<file path="config.mk">
export PLATFORM = ihp-sg13g2
export DESIGN_NAME = path_history_recovery
export DESIGN_NICKNAME = d
export VERILOG_FILES = /design/src/rtl/path_history_recovery.sv
export SDC_FILE = /design/constraint.sdc
export NUM_CORES = 1
export LEC_CHECK = 0
export BUFFER_PORTS_ARGS = -buffer_cell sg13g2_buf_2
export CORE_ASPECT_RATIO = 1.75
export CORE_UTILIZATION = 50
export DETAILED_ROUTE_END_ITERATION = 6
export GPL_TIMING_DRIVEN = 0
export PLACE_DENSITY = 0.74
export SLEW_MARGIN = 20
export SYNTH_ARGS = -nofsm -noshare
export SYNTH_HDL_FRONTEND = slang
export SYNTH_SLANG_ARGS = --single-unit
</file>
<file path="constraint.sdc">
create_clock -name clock -period 1.49 [get_ports clock]
set_input_delay 0.298 -clock clock [delete_from_list [all_inputs] [get_ports clock]]
set_output_delay 0.298 -clock clock [all_outputs]
set_load 0.03 [all_outputs]
</file>
<file path="src/rtl/path_history_recovery.sv">
// path_history_recovery: speculative/committed branch path history with mispredict recovery.
// Build option: define PH_RECOVERY_STATS_EN to enable the saturating mispredict counter.
// Ports:
//   clock, reset            - rising-edge clock, synchronous active-high reset
//   pred_valid, pred_taken  - predicted branch from the front end
//   pred_ready, pred_tag    - prediction accepted / checkpoint slot (write pointer)
//   res_valid, res_taken    - in-order resolution of the oldest in-flight branch
//   spec_hist, arch_hist    - speculative and committed path histories
//   inflight                - unresolved prediction count
//   flush                   - high during the single recovery cycle
//   res_err                 - sticky: resolution arrived with nothing in flight
//   mispred_cnt             - mispredict count (tied to 0 unless stats enabled)
module path_history_recovery #(
   parameter int HIST_W = 12,
   parameter int DEPTH  = 8
) (
   input  logic                       clock,
   input  logic                       reset,
   input  logic                       pred_valid,
   input  logic                       pred_taken,
   output logic                       pred_ready,
   output logic [$clog2(DEPTH)-1:0]   pred_tag,
   input  logic                       res_valid,
   input  logic                       res_taken,
   output logic [HIST_W-1:0]          spec_hist,
   output logic [HIST_W-1:0]          arch_hist,
   output logic [$clog2(DEPTH):0]     inflight,
   output logic                       flush,
   output logic                       res_err,
   output logic [15:0]                mispred_cnt
);
   localparam int AW = $clog2(DEPTH);
   localparam logic [AW:0] FULL = (AW+1)'(DEPTH);
   typedef enum logic {RUN, RECOVER} state_t;
   state_t state, state_nx;
   logic [DEPTH-1:0] fifo;
   logic [AW-1:0] wr_ptr, rd_ptr;
   logic accept, resolve, mispred;
   assign pred_ready = (state == RUN) && (inflight < FULL);
   assign accept     = pred_valid && pred_ready;
   assign resolve    = res_valid && (inflight != '0) && (state == RUN);
   assign mispred    = resolve && (res_taken != fifo[rd_ptr]);
   assign flush      = (state == RECOVER);
   assign pred_tag   = wr_ptr;
   always_ff @(posedge clock) begin
      if (reset) state <= RUN;
      else       state <= state_nx;
   end
   always_comb begin
      state_nx = state;
      state_nx = (state == RECOVER) ? RUN : (mispred ? RECOVER : RUN);
   end
   always_ff @(posedge clock) begin
      if (reset) begin
         spec_hist <= '0;
         arch_hist <= '0;
         inflight  <= '0;
         wr_ptr    <= '0;
         rd_ptr    <= '0;
         res_err   <= 1'b0;
         fifo      <= '0;
      end else begin
         if (accept && !mispred) begin
            fifo[wr_ptr] <= pred_taken;
            wr_ptr       <= wr_ptr + AW'(1);
         end
         if (resolve) begin
            arch_hist <= {res_taken, arch_hist[HIST_W-1:1]};
            rd_ptr    <= rd_ptr + AW'(1);
         end
         // A mispredict rebuilds speculation from the committed history including the
         // resolving outcome, and drops every younger entry plus any same-cycle accept.
         if (mispred) begin
            spec_hist <= {res_taken, arch_hist[HIST_W-1:1]};
            rd_ptr    <= wr_ptr;
            inflight  <= '0;
         end else begin
            if (accept) spec_hist <= {pred_taken, spec_hist[HIST_W-1:1]};
            inflight <= inflight + {{AW{1'b0}}, accept} - {{AW{1'b0}}, resolve};
         end
         if (res_valid && (state == RUN) && (inflight == '0)) res_err <= 1'b1;
      end
   end
`ifdef PH_RECOVERY_STATS_EN
   always_ff @(posedge clock) begin
      if (reset)                                  mispred_cnt <= '0;
      else if (mispred && mispred_cnt != 16'hFFFF) mispred_cnt <= mispred_cnt + 16'd1;
   end
`else
   assign mispred_cnt = '0;
`endif
endmodule

</file>
==> reports/qor.json, run 1 <==
{
  "preCtsSetupSlack": {"value": -662.3, "unit": "ps"},
  "synth_compound_gate_area_share": {"value": 6.229, "unit": "%"},
  "worstHoldPathType": {"value": "input pin to flop"},
  "grt_start_max_net_pins": {"value": 9},
  "violations": {"value": "setup timing"},
  "max_stage_delay": {"value": 220, "unit": "ps"},
  "post_cts_hold_buffer_count": {"value": 0},
  "fp.dieArea": {"value": 16840, "unit": "sq um"},
  "grt_usage": {"value": 8.351, "unit": "%"},
  "synthSimpleGateAreaFrac": {"value": 23.31, "unit": "%"},
  "placementRows": {"value": 32},
  "layout-drive-gt1-share": {"value": 25.74, "unit": "%"},
  "grt_first_pass_wirelength": {"value": 15010, "unit": "microns"},
  "floorplan.initialDensity": {"value": 51.53, "unit": "%"},
  "antenna_left": {"value": 0},
  "placed_cells": {"value": 377},
  "setup.worst_path.end_class": {"value": "flop"},
  "power_density_normalized_to_cell_area": {"value": 623.4, "unit": "nW/um^2"},
  "timing.final.ws_setup": {"value": -27.04, "unit": "ps"},
  "tritoncts_num_sinks": {"value": 44},
  "numCtsBuffers": {"value": 9},
  "worstMarginPinSlew": {"value": 335.4, "unit": "ps"},
  "synth-seq-area-share": {"value": 49.01, "unit": "%"},
  "grt_antenna_before_repair": {"value": 0},
  "criticalPathCategory": {"value": "flop to flop"},
  "syn_avg_cell_area": {"value": 16.60, "unit": "sq um"},
  "fanout_violations": {"value": 0},
  "netlist_area_before_placement": {"value": 4398, "unit": "sq um"},
  "rsz0062_at_grt": {"value": "true"},
  "number_of_endpoints_failing_setup_at_the_final_stage": {"value": 6},
  "clock_transition_time_at_the_flip_flop_clock_pins_of_the_worst_setup_and_hold_paths": {"value": 50, "unit": "ps"},
  "finClkSkew": {"value": 6.993, "unit": "ps"},
  "synthToLayoutAreaGrowth": {"value": 37.42, "unit": "%"},
  "timing.max_slew.rel_slack": {"value": 86.62, "unit": "%"},
  "period_minus_slack": {"value": 1517, "unit": "ps"},
  "finalCritPeriodShare": {"value": 101.8, "unit": "%"},
  "clock_latency_on_the_worst_skew_pair": {"value": 240, "unit": "ps"},
  "synth_comb_area_leader": {"value": "simple AND/OR/NAND/NOR gates"},
  "fp.dieW": {"value": 105.9, "unit": "microns"},
  "critical_path_fanouts_max": {"value": 6},
  "post_synth_mux_area_share": {"value": 12.46, "unit": "%"},
  "core": {"value": 8535, "unit": "sq um"},
  "max_cap_violations": {"value": 0},
  "post_synth_xor_area_fraction": {"value": 1.980, "unit": "%"},
  "cts_max_level": {"value": 3},
  "tritoncts": {"value": "built"},
  "critical-path-top-cell-by-count": {"value": "buf_8"},
  "chipHeight": {"value": 159.1, "unit": "microns"},
  "placement.io_buffers": {"value": 38},
  "yosysUniqueCellTypes": {"value": 29},
  "worst_endpoint_required_time": {"value": 1600, "unit": "ps"},
  "vias": {"value": 2181},
  "power.ir.vdd_worst": {"value": 5.516, "unit": "mV"},
  "syn_inst": {"value": 265},
  "cts_max_path_buffers": {"value": 2},
  "crit_buf_inv": {"value": 5},
  "drt_via_density": {"value": 5.346},
  "dr.pass1.iters": {"value": 4},
  "final_cell_count_no_fill": {"value": 408},
  "drt_total_wl": {"value": 9954, "unit": "microns"},
  "p_leak": {"value": 0.1966, "unit": "uW"},
  "cell_breakdown_of_the_critical_path": {"value": "buf_8, buf_8, mux2_1, mux4_1, buf_2, mux2_2, buf_8, nand3b_1, buf_1, a21oi_2"},
  "tapCellCount": {"value": 0},
  "yosysWarningCount": {"value": 1},
  "dominantRegCellSynth": {"value": "dfrbpq_1"},
  "critical_path.slowest_cell": {"value": "mux4_1"},
  "finalNetCount": {"value": 412},
  "grt_overflow": {"value": 0},
  "n_antenna_cell": {"value": 0},
  "hold_violations": {"value": 0},
  "drv_slew": {"value": 0},
  "io_pins": {"value": 56},
  "drt_first_iter_violations": {"value": 194},
  "vias_in_the_first_global_route": {"value": 2213},
  "maximum_clock_frequency": {"value": 659.2, "unit": "MHz"},
  "place_area": {"value": 5284, "unit": "sq um"},
  "status": {"value": "finished, violations left"},
  "ys_ff_latch": {"value": 44},
  "startpoint_type": {"value": "flop"},
  "place_congestion": {"value": 0.4923},
  "final.fill_count": {"value": 398},
  "wirelength_per_cell": {"value": 24.40, "unit": "microns"},
  "drc": {"value": 0},
  "post-layout-total-power": {"value": 3768, "unit": "uW"},
  "critPathTopFamily": {"value": "multiplexers"},
  "root_buffer": {"value": "buf_4"},
  "layout.cell_area.non_filler": {"value": 6044, "unit": "sq um"},
  "post-dp-hpwl": {"value": 7522, "unit": "microns"},
  "critical_path_arrival": {"value": 1630, "unit": "ps"}
}
## layout make-up
| class | count | area (sq um) | area share [%] |
|---|---|---|---|
| clock buffers | 9 | 130.6 | 2.162 |
| plain buffers | 28 | 290.3 | 4.803 |
| repair buffers | 74 | 865.5 | 14.32 |
| inverters | 7 | 38.10 | 0.6304 |
| multi-input cells | 182 | 2105 | 34.82 |
| clock inverters | 4 | 21.77 | 0.3603 |
| flip-flops and latches | 44 | 2157 | 35.69 |
| tie cells | 60 | 435.5 | 7.205 |
## through the flow
stage | util, % | hold slack (ps) | setup TNS [ps]
after floorplan | - | 306.8 | 0
after CTS | 66.99 | 261.0 | -109.2
after global placement | 60.54 | 288.4 | -749.8
after global routing | 70.81 | 255.1 | -1333
after detailed placement | 61.90 | 290.4 | -12330
final | 70.81 | 272.9 | -66.00
## where the power goes
group	internal (uW)	switching (uW)
Clock	230	273
Sequential	1810	97.8
Combinational	667	687
Total	2710	1060
## layer usage
| metal | wire [microns] | part of all wire [%] | track usage, % |
|---|---|---|---|
| Metal2 | 6002 | 60 | 24.88 |
| Metal3 | 3254 | 33 | 9.879 |
| Metal4 | 696 | 7.0 | 0.1373 |
| Metal5 | 0 | 0 | 0 |
## what timing repair did
item | CTS | global route
endpoints found under the setup margin | 29 | 36
pin swaps | 4 | 24
resized for setup | 25 | 44
setup buffers | 13 | 7
gates cloned | 0 | 0
## final timing paths
kind / start / endpoint / slack [ps] / cells after the start
worst min register to register: res_err / res_err / 300 / 2
worst min-delay path: res_taken / spec_hist[11] / 270 / 3
worst max-delay path: rd_ptr[0] / pred_tag[2] / -30 / 10
worst max register to register: rd_ptr[0] / pred_tag[2] / -30 / 10
## sequential cells by signal, indices dropped and copies added (netlist names)
register and count:
fifo 8, spec_hist 12, arch_hist 12, inflight 4, flush 1, rd_ptr 3
pred_tag 3, res_err 1
## cells by family (layout without fill, tap and decap cells)
family / Yosys count / in the layout
AOI/OAI and AO/OA: 30 / 30
xor gates and xnor gates: 6 / 6
buffers and inverters: 37 / 122
DFF: 44 / 44
muxes: 29 / 29
other: 2 / 60
and+or+nand+nor: 117 / 117
## cell usage after synthesis, drive strengths merged (2+ instances only)
cell	count	area (sq um)
inv	7	38.10
buf	30	255.8
nor2	32	232.2
nand3	7	63.50
o21ai	8	72.58
or4	2	29.03
dfrbpq	44	2156
nand3b	2	25.40
mux2	28	509.8
nor4	6	87.09
and2	5	45.36
nand4	3	32.66
a21oi	21	190.5
xnor2	6	87.09
nand2	26	188.7
nor2b	11	99.79
nor3	20	188.7
## tightest hold or removal path, stage by stage
cell and delay [ps]:
buf_2 80, o21ai_1 50, a21oi_1 50
## cell usage in the layout, fill, tap and decap left out, types with 8 or more instances in the layout
master,netlist,final
a21oi_1,21,20
buf_1,25,45
buf_2,3,43
buf_4,0,9
buf_8,2,9
dfrbpq_1,44,43
inv_1,7,11
mux2_1,27,26
nand2_1,26,26
nor2_1,32,12
nor2_2,0,20
nor2b_1,11,11
nor3_1,19,8
nor3_2,1,12
o21ai_1,8,8
tiehi,1,44
tielo,1,16
(Power assumes the default switching activity.)
==> inputs of run 2 (changes only) <==
- PLACE_DENSITY: 0.74 -> not set
- PLACE_DENSITY_LB_ADDON: not set -> 0.3
==> run 2 against run 1 <==
The flow still finishes with violations (setup timing). Final cell count is 1.7% lower. Sequential power hardly changed. Clock skew is 1.9 ps lower. Die area stayed put. Largest power group unchanged. Highest routed layer is now Metal5.
==> reports/qor.json, run 2 (synthesized netlist as in run 1, its figures left out) <==
{
  "final_cell_count_no_fill": {"value": 401},
  "share_clk_of_total_power": {"value": 13.9, "unit": "%"},
  "floorplan.initialDensity": {"value": 51.53, "unit": "%"},
  "cts_max_level": {"value": 3},
  "crit_buf_inv": {"value": 4},
  "drt_first_iter_violations": {"value": 221},
  "core": {"value": 8535, "unit": "sq um"},
  "finClkSkew": {"value": 5.097, "unit": "ps"},
  "layout-drive-gt1-share": {"value": 22.19, "unit": "%"},
  "most-common-layout-cells": {"value": "tiehi (44), dfrbpq_1 (43), buf_2 (43), buf_1 (42)"},
  "finalHoldWorstSlack": {"value": 272.8, "unit": "ps"},
  "metal2_layer_wirelength_in_the_final_routing": {"value": 5561, "unit": "microns"},
  "post-dp-hpwl": {"value": 7286, "unit": "microns"},
  "most_common_cell_after_layout_fill_and_taps_aside": {"value": "tiehi"},
  "startpoint_type": {"value": "flop"},
  "fanout_violations": {"value": 0},
  "worstHoldPathType": {"value": "input pin to flop"},
  "wl_metal3": {"value": 3254, "unit": "microns"},
  "fp.dieArea": {"value": 16840, "unit": "sq um"},
  "violations": {"value": "setup timing"},
  "max_stage_delay": {"value": 250, "unit": "ps"},
  "max_cap_violations": {"value": 0},
  "placement.io_buffers": {"value": 38},
  "root_buffer": {"value": "buf_4"},
  "drt_via_density": {"value": 5.431},
  "fp.dieW": {"value": 105.9, "unit": "microns"},
  "critical_path_arrival": {"value": 1650, "unit": "ps"},
  "drt_total_wl": {"value": 9724, "unit": "microns"},
  "critical_path.slowest_cell": {"value": "mux4_1"},
  "place_congestion": {"value": 0.4908},
  "n_antenna_cell": {"value": 0},
  "numCtsBuffers": {"value": 9},
  "multi_input_comb_area": {"value": 2054, "unit": "sq um"},
  "metal4_wirelength": {"value": 906, "unit": "microns"},
  "power_density_normalized_to_cell_area": {"value": 620.5, "unit": "nW/um^2"},
  "chipHeight": {"value": 159.1, "unit": "microns"},
  "grt_overflow": {"value": 0},
  "layout.area.seq": {"value": 2157, "unit": "sq um"},
  "critPathTopFamily": {"value": "multiplexers"},
  "critical_path_fanouts_max": {"value": 6},
  "criticalPathCategory": {"value": "flop to flop"},
  "combinationalPowerShare": {"value": 33.5, "unit": "%"},
  "power.switching_fraction": {"value": 28.17, "unit": "%"},
  "place_area": {"value": 5284, "unit": "sq um"},
  "final_core_utilization": {"value": 68.60, "unit": "%"},
  "rsz0062_at_grt": {"value": "true"},
  "tritoncts_num_sinks": {"value": 44},
  "cell_breakdown_of_the_critical_path": {"value": "buf_1, mux2_1, mux4_1, buf_8, mux2_2, buf_8, nand3b_1, buf_1, a21oi_2"},
  "synthToLayoutAreaGrowth": {"value": 33.13, "unit": "%"},
  "grt_antenna_before_repair": {"value": 0},
  "worstMarginPinSlew": {"value": 337.4, "unit": "ps"},
  "vias": {"value": 2178},
  "grt_first_pass_wirelength": {"value": 14580, "unit": "microns"},
  "finalCritPeriodShare": {"value": 103.5, "unit": "%"},
  "p_int": {"value": 2610, "unit": "uW"},
  "clock_latency_on_the_worst_skew_pair": {"value": 230, "unit": "ps"},
  "hold_violations": {"value": 0},
  "cts_max_path_buffers": {"value": 2},
  "status": {"value": "finished, violations left"},
  "period_minus_slack": {"value": 1542, "unit": "ps"},
  "worst_endpoint_required_time": {"value": 1600, "unit": "ps"},
  "placed_cells": {"value": 377},
  "vias_in_the_first_global_route": {"value": 2051},
  "post_cts_hold_buffer_count": {"value": 0},
  "tapCellCount": {"value": 0},
  "dr.pass1.iters": {"value": 4},
  "io_pins": {"value": 56},
  "maximum_clock_frequency": {"value": 648.5, "unit": "MHz"},
  "power.ir.vdd_worst": {"value": 5.586, "unit": "mV"},
  "grt_start_max_net_pins": {"value": 9},
  "layout.cell_area.non_filler": {"value": 5855, "unit": "sq um"},
  "tritoncts": {"value": "built"},
  "seq_power_share": {"value": 52.6, "unit": "%"},
  "clock_transition_time_at_the_flip_flop_clock_pins_of_the_worst_setup_and_hold_paths": {"value": 50, "unit": "ps"},
  "reg.largest.list": {"value": "arch_hist (12), spec_hist (12), fifo (8)"},
  "grt_usage": {"value": 8.124, "unit": "%"},
  "final.fill_count": {"value": 405},
  "drv_slew": {"value": 0},
  "wirelength_per_cell": {"value": 24.25, "unit": "microns"},
  "timing.final.ws_setup": {"value": -51.97, "unit": "ps"},
  "timing.max_slew.rel_slack": {"value": 86.55, "unit": "%"},
  "finalNetCount": {"value": 405},
  "netSwitchingPower": {"value": 1023, "unit": "uW"},
  "number_of_endpoints_failing_setup_at_the_final_stage": {"value": 3},
  "p_leak": {"value": 0.2045, "unit": "uW"},
  "antenna_left": {"value": 0},
  "placementRows": {"value": 32},
  "drc": {"value": 0},
  "setup.worst_path.end_class": {"value": "flop"}
}
run 2: cell count changes in the layout (fill, tap and decap cells not counted):
cell and delta:
buf_1 -3, buf_16 -1, buf_8 -3, nor2_1 +9
nor2_2 -9, nor3_1 +4, nor3_2 -4, nor4_1 -1
nor4_2 +1
run 2: timing repair:
action,in CTS,in global routing
pin swaps,2,13
setup buffers,6,7
setup endpoints to repair,29,35
endpoints found under the hold margin,0,0
gates resized for setup,19,28
run 2: worst register-to-register path, stage delays in order (launching register included):
cell and delay [ps]:
dfrbpq_2 210, buf_1 90, mux2_1 160, mux4_1 250
buf_8 110, mux2_2 180, buf_8 100, nand3b_1 150
buf_1 120, a21oi_2 50
run 2: power groups by stage:
stage / combinational (uW) / sequential, uW / clock (uW)
after floorplan: 567 / 2030 / 0
after global placement: 903 / 1930 / 0
after detailed placement: 970 / 1930 / 0
after CTS: 1070 / 1910 / 517
after global routing: 1310 / 1930 / 562
final: 1220 / 1910 / 506
run 2: path summary, 6_finish.rpt:
kind                              startpoint       endpoint  slack, ps  cells after the start
worst max-delay path               rd_ptr[0]    pred_tag[2]        -50                      9
worst min-delay path               res_taken  spec_hist[11]        270                      3
worst max register to register     rd_ptr[0]    pred_tag[2]        -50                      9
worst min register to register  arch_hist[0]   arch_hist[0]        300                      2
run 2: metal layers:
| metal | up-vias | track usage (%) | share of wire [%] |
|---|---|---|---|
| Metal1 | 1135 | - | - |
| Metal2 | 928 | 24.64 | 57 |
| Metal3 | 113 | 8.845 | 33 |
| Metal4 | 2 | 0.6592 | 9.3 |
| Metal5 | - | 0 | 0.010 |
run 2: stage by stage:
stage	worst slack (ps)	setup TNS (ps)	power, uW
detailed placement	-422.2	-6266	2900
global route	-115.4	-684.5	3797
floorplan	68.58	0	2593
global placement	-102.2	-1165	2836
finish	-51.97	-102.7	3633
CTS	8.022	0	3500
run 2: final cells by class:
cell class	instances	share of cell area (%)
clock inverters	4	0.3719
plain buffers	28	4.958
inverters	7	0.6508
clock buffers	9	2.231
repair buffers	67	12.43
flip-flops and latches	44	36.85
tie cells	60	7.437
multi-input cells	182	35.08
==> inputs of run 3 (changes only) <==
- ABC_AREA: not set -> 1
==> run 3 against run 2 <==
The flow now finishes without violations. Highest routed layer unchanged. Total power rose by 12%. Largest cell class unchanged. Sequential share of layout area rose by 1.5 points. Fmax rose by 4.8%.
==> reports/qor.json, run 3 <==
{
  "netlist_top_cells_count": {"value": "dfrbpq_1 (44), nand2_1 (42), a21oi_1 (39)"},
  "clock_transition_time_at_the_flip_flop_clock_pins_of_the_worst_setup_and_hold_paths": {"value": 40, "unit": "ps"},
  "startpoint_type": {"value": "flop"},
  "combinationalPowerShare": {"value": 36.9, "unit": "%"},
  "yosysWarningCount": {"value": 1},
  "syn_inst": {"value": 304},
  "rsz0062_at_grt": {"value": "true"},
  "io_pins": {"value": 56},
  "finClkSkew": {"value": 3.256, "unit": "ps"},
  "grt_antenna_before_repair": {"value": 0},
  "placed_cells": {"value": 415},
  "synthToLayoutAreaGrowth": {"value": 29.92, "unit": "%"},
  "reg.largest.list": {"value": "arch_hist (12), spec_hist (12), fifo (8)"},
  "worstHoldStart": {"value": "res_taken"},
  "drc": {"value": 0},
  "worstHoldPathType": {"value": "input pin to flop"},
  "layout-drive-gt1-share": {"value": 20.59, "unit": "%"},
  "timing.max_slew.rel_slack": {"value": 89.99, "unit": "%"},
  "dominantRegCellSynth": {"value": "dfrbpq_1"},
  "floorplan.initialDensity": {"value": 51.07, "unit": "%"},
  "grt_start_max_net_pins": {"value": 9},
  "criticalPathCategory": {"value": "flop to flop"},
  "setup.worst_path.end_class": {"value": "flop"},
  "fp.dieArea": {"value": 16650, "unit": "sq um"},
  "maximum_clock_frequency": {"value": 680.0, "unit": "MHz"},
  "seq_power_share": {"value": 51.1, "unit": "%"},
  "worstReg2RegStart": {"value": "rd_ptr[0]"},
  "synthSimpleGateAreaFrac": {"value": 26.32, "unit": "%"},
  "finalCritPeriodShare": {"value": 98.70, "unit": "%"},
  "fanout_violations": {"value": 0},
  "whs_path_depth": {"value": 3},
  "netSwitchingPower": {"value": 1308, "unit": "uW"},
  "worstMarginPinSlew": {"value": 251.1, "unit": "ps"},
  "vias_in_the_first_global_route": {"value": 2177},
  "drt_via_density": {"value": 5.309},
  "tritoncts_num_sinks": {"value": 44},
  "timing.final.ws_setup": {"value": 19.35, "unit": "ps"},
  "dr.pass1.iters": {"value": 5},
  "clock_latency_on_the_worst_skew_pair": {"value": 230, "unit": "ps"},
  "n_antenna_cell": {"value": 0},
  "post-dp-hpwl": {"value": 7377, "unit": "microns"},
  "number_of_endpoints_failing_setup_at_the_final_stage": {"value": 0},
  "ys_ff_latch": {"value": 44},
  "preCtsSetupSlack": {"value": -377.8, "unit": "ps"},
  "grt_usage": {"value": 8.043, "unit": "%"},
  "most-common-layout-cells": {"value": "tiehi (44), buf_2 (44), dfrbpq_1 (42), nand2_1 (40), buf_1 (36)"},
  "place_congestion": {"value": 0.4860},
  "drt_total_wl": {"value": 9350, "unit": "microns"},
  "post_synth_xor_area_fraction": {"value": 2.012, "unit": "%"},
  "share_clk_of_total_power": {"value": 12.0, "unit": "%"},
  "grt_first_pass_wirelength": {"value": 14180, "unit": "microns"},
  "numCtsBuffers": {"value": 9},
  "placement.io_buffers": {"value": 39},
  "yosysUniqueCellTypes": {"value": 24},
  "worst_setup_path_startpoint": {"value": "rd_ptr[0]"},
  "worst_endpoint_required_time": {"value": 1590, "unit": "ps"},
  "wirelength_per_cell": {"value": 21.40, "unit": "microns"},
  "synth_comb_area_leader": {"value": "simple AND/OR/NAND/NOR gates"},
  "tritoncts": {"value": "built"},
  "p_int": {"value": 2767, "unit": "uW"},
  "chipHeight": {"value": 158.1, "unit": "microns"},
  "synth_compound_gate_area_share": {"value": 11.78, "unit": "%"},
  "final_core_utilization": {"value": 66.35, "unit": "%"},
  "yosys-top-cells-area": {"value": "dfrbpq_1 (50%), a21oi_1 (8.2%), nand2_1 (7.0%)"},
  "netlist_area_before_placement": {"value": 4329, "unit": "sq um"},
  "post-synth-top-count-cell": {"value": "dfrbpq_1"},
  "post_cts_hold_buffer_count": {"value": 0},
  "critical_path_fanouts_max": {"value": 8},
  "drt_first_iter_violations": {"value": 191},
  "yosys.area.top_type_share": {"value": 49.79, "unit": "%"},
  "critical_path_arrival": {"value": 1570, "unit": "ps"},
  "p_leak": {"value": 0.2045, "unit": "uW"},
  "final.setup.tns": {"value": 0, "unit": "ps"},
  "syn_avg_cell_area": {"value": 14.24, "unit": "sq um"},
  "hold_violations": {"value": 0},
  "cts_max_level": {"value": 3},
  "period_minus_slack": {"value": 1471, "unit": "ps"},
  "tapCellCount": {"value": 0},
  "power.switching_fraction": {"value": 32.09, "unit": "%"},
  "final_cell_count_no_fill": {"value": 437},
  "root_buffer": {"value": "buf_4"},
  "yosys.area.top_type": {"value": "dfrbpq_1"},
  "max_cap_violations": {"value": 0},
  "antenna_left": {"value": 0},
  "core": {"value": 8477, "unit": "sq um"},
  "rr_worst_depth": {"value": 14},
  "fp.dieW": {"value": 105.3, "unit": "microns"},
  "placementRows": {"value": 32},
  "status": {"value": "finished, final reports clean"},
  "grt_overflow": {"value": 0},
  "synth-seq-area-share": {"value": 49.79, "unit": "%"},
  "finalNetCount": {"value": 441},
  "vias": {"value": 2320},
  "power_density_normalized_to_cell_area": {"value": 724.5, "unit": "nW/um^2"},
  "post-layout-total-power": {"value": 4075, "unit": "uW"},
  "power.ir.vdd_worst": {"value": 9.225, "unit": "mV"},
  "post_synth_mux_area_share": {"value": 0, "unit": "%"},
  "drv_slew": {"value": 0},
  "cts_max_path_buffers": {"value": 2},
  "rrSetupSlack": {"value": 20, "unit": "ps"}
}
run 3: changes by cell type after synthesis, moves of 14 or more:
cell	previous run	this run
a21oi_1	21	39
inv_1	7	30
mux2_1	27	0
nand2_1	26	42
nand3_1	7	22
nor3_1	19	5
run 3: final timing paths:
check                                      to
worst max-delay path                  fifo[7]
worst min-delay path            arch_hist[11]
worst max register to register        fifo[7]
worst min register to register        res_err
run 3: cell families (layout without fill, tap and decap cells):
| family | count (synthesis) | in the layout |
|---|---|---|
| flops | 44 | 44 |
| xor+xnor | 6 | 6 |
| buf+inv | 60 | 135 |
| compound gates | 56 | 56 |
| other cells | 2 | 60 |
| simple gates | 136 | 136 |
run 3: per-layer routing:
| metal | track usage [%] | part of all wire, % | up-vias | wire [microns] |
|---|---|---|---|---|
| Metal3 | 9.626 | 33 | 115 | 3080 |
| Metal5 | 0 | 0.032 | - | 3 |
| Metal1 | - | - | 1209 | - |
| Metal2 | 24.06 | 59 | 994 | 5480 |
| Metal4 | 0.4118 | 8.4 | 2 | 785 |
run 3: power groups by stage:
stage | logic, uW | registers (uW) | clock network, uW
after floorplan | 676 | 2270 | 0
after global placement | 1190 | 2110 | 0
after detailed placement | 1280 | 2100 | 0
after CTS | 1340 | 2080 | 507
after global routing | 1630 | 2110 | 553
final | 1500 | 2080 | 490
run 3: area by class of cell:
| cell class | count | area (sq um) |
|---|---|---|
| clock buffers | 9 | 130.6 |
| tie cells | 60 | 435.5 |
| flip-flops and latches | 44 | 2159 |
| multi-input cells | 198 | 1794 |
| repair buffers | 62 | 653.2 |
| plain buffers | 27 | 235.9 |
| inverters | 33 | 194.1 |
| fillers | 450 | 2852 |
| clock inverters | 4 | 21.77 |
run 3: repair_timing:
action / 4_1_cts / 5_1_grt
cloned: 0 / 0
setup buffers: 2 / 7
pin swaps: 1 / 7
resized for setup: 13 / 27
setup endpoints to repair: 25 / 32
run 3: worst max-delay path: stages (launching register included):
cell and delay, ps:
dfrbpq_2 230, buf_2 100, nand3_1 70, nor2b_1 90, nand2_2 40, nand3_1 110
nand3_1 80, buf_8 90, buf_16 60, nand2_2 90, inv_4 50, buf_8 70
buf_16 70, nand3_1 90, a21oi_1 100
run 3: stage by stage:
step	area [sq um]	hold slack (ps)
2_1_floorplan	4750	277.9
3_3_place_gp	5104	286.8
3_5_place_dp	5206	287.3
4_1_cts	5420	263.4
5_1_grt	5625	257.2
6_report	5625	280.8
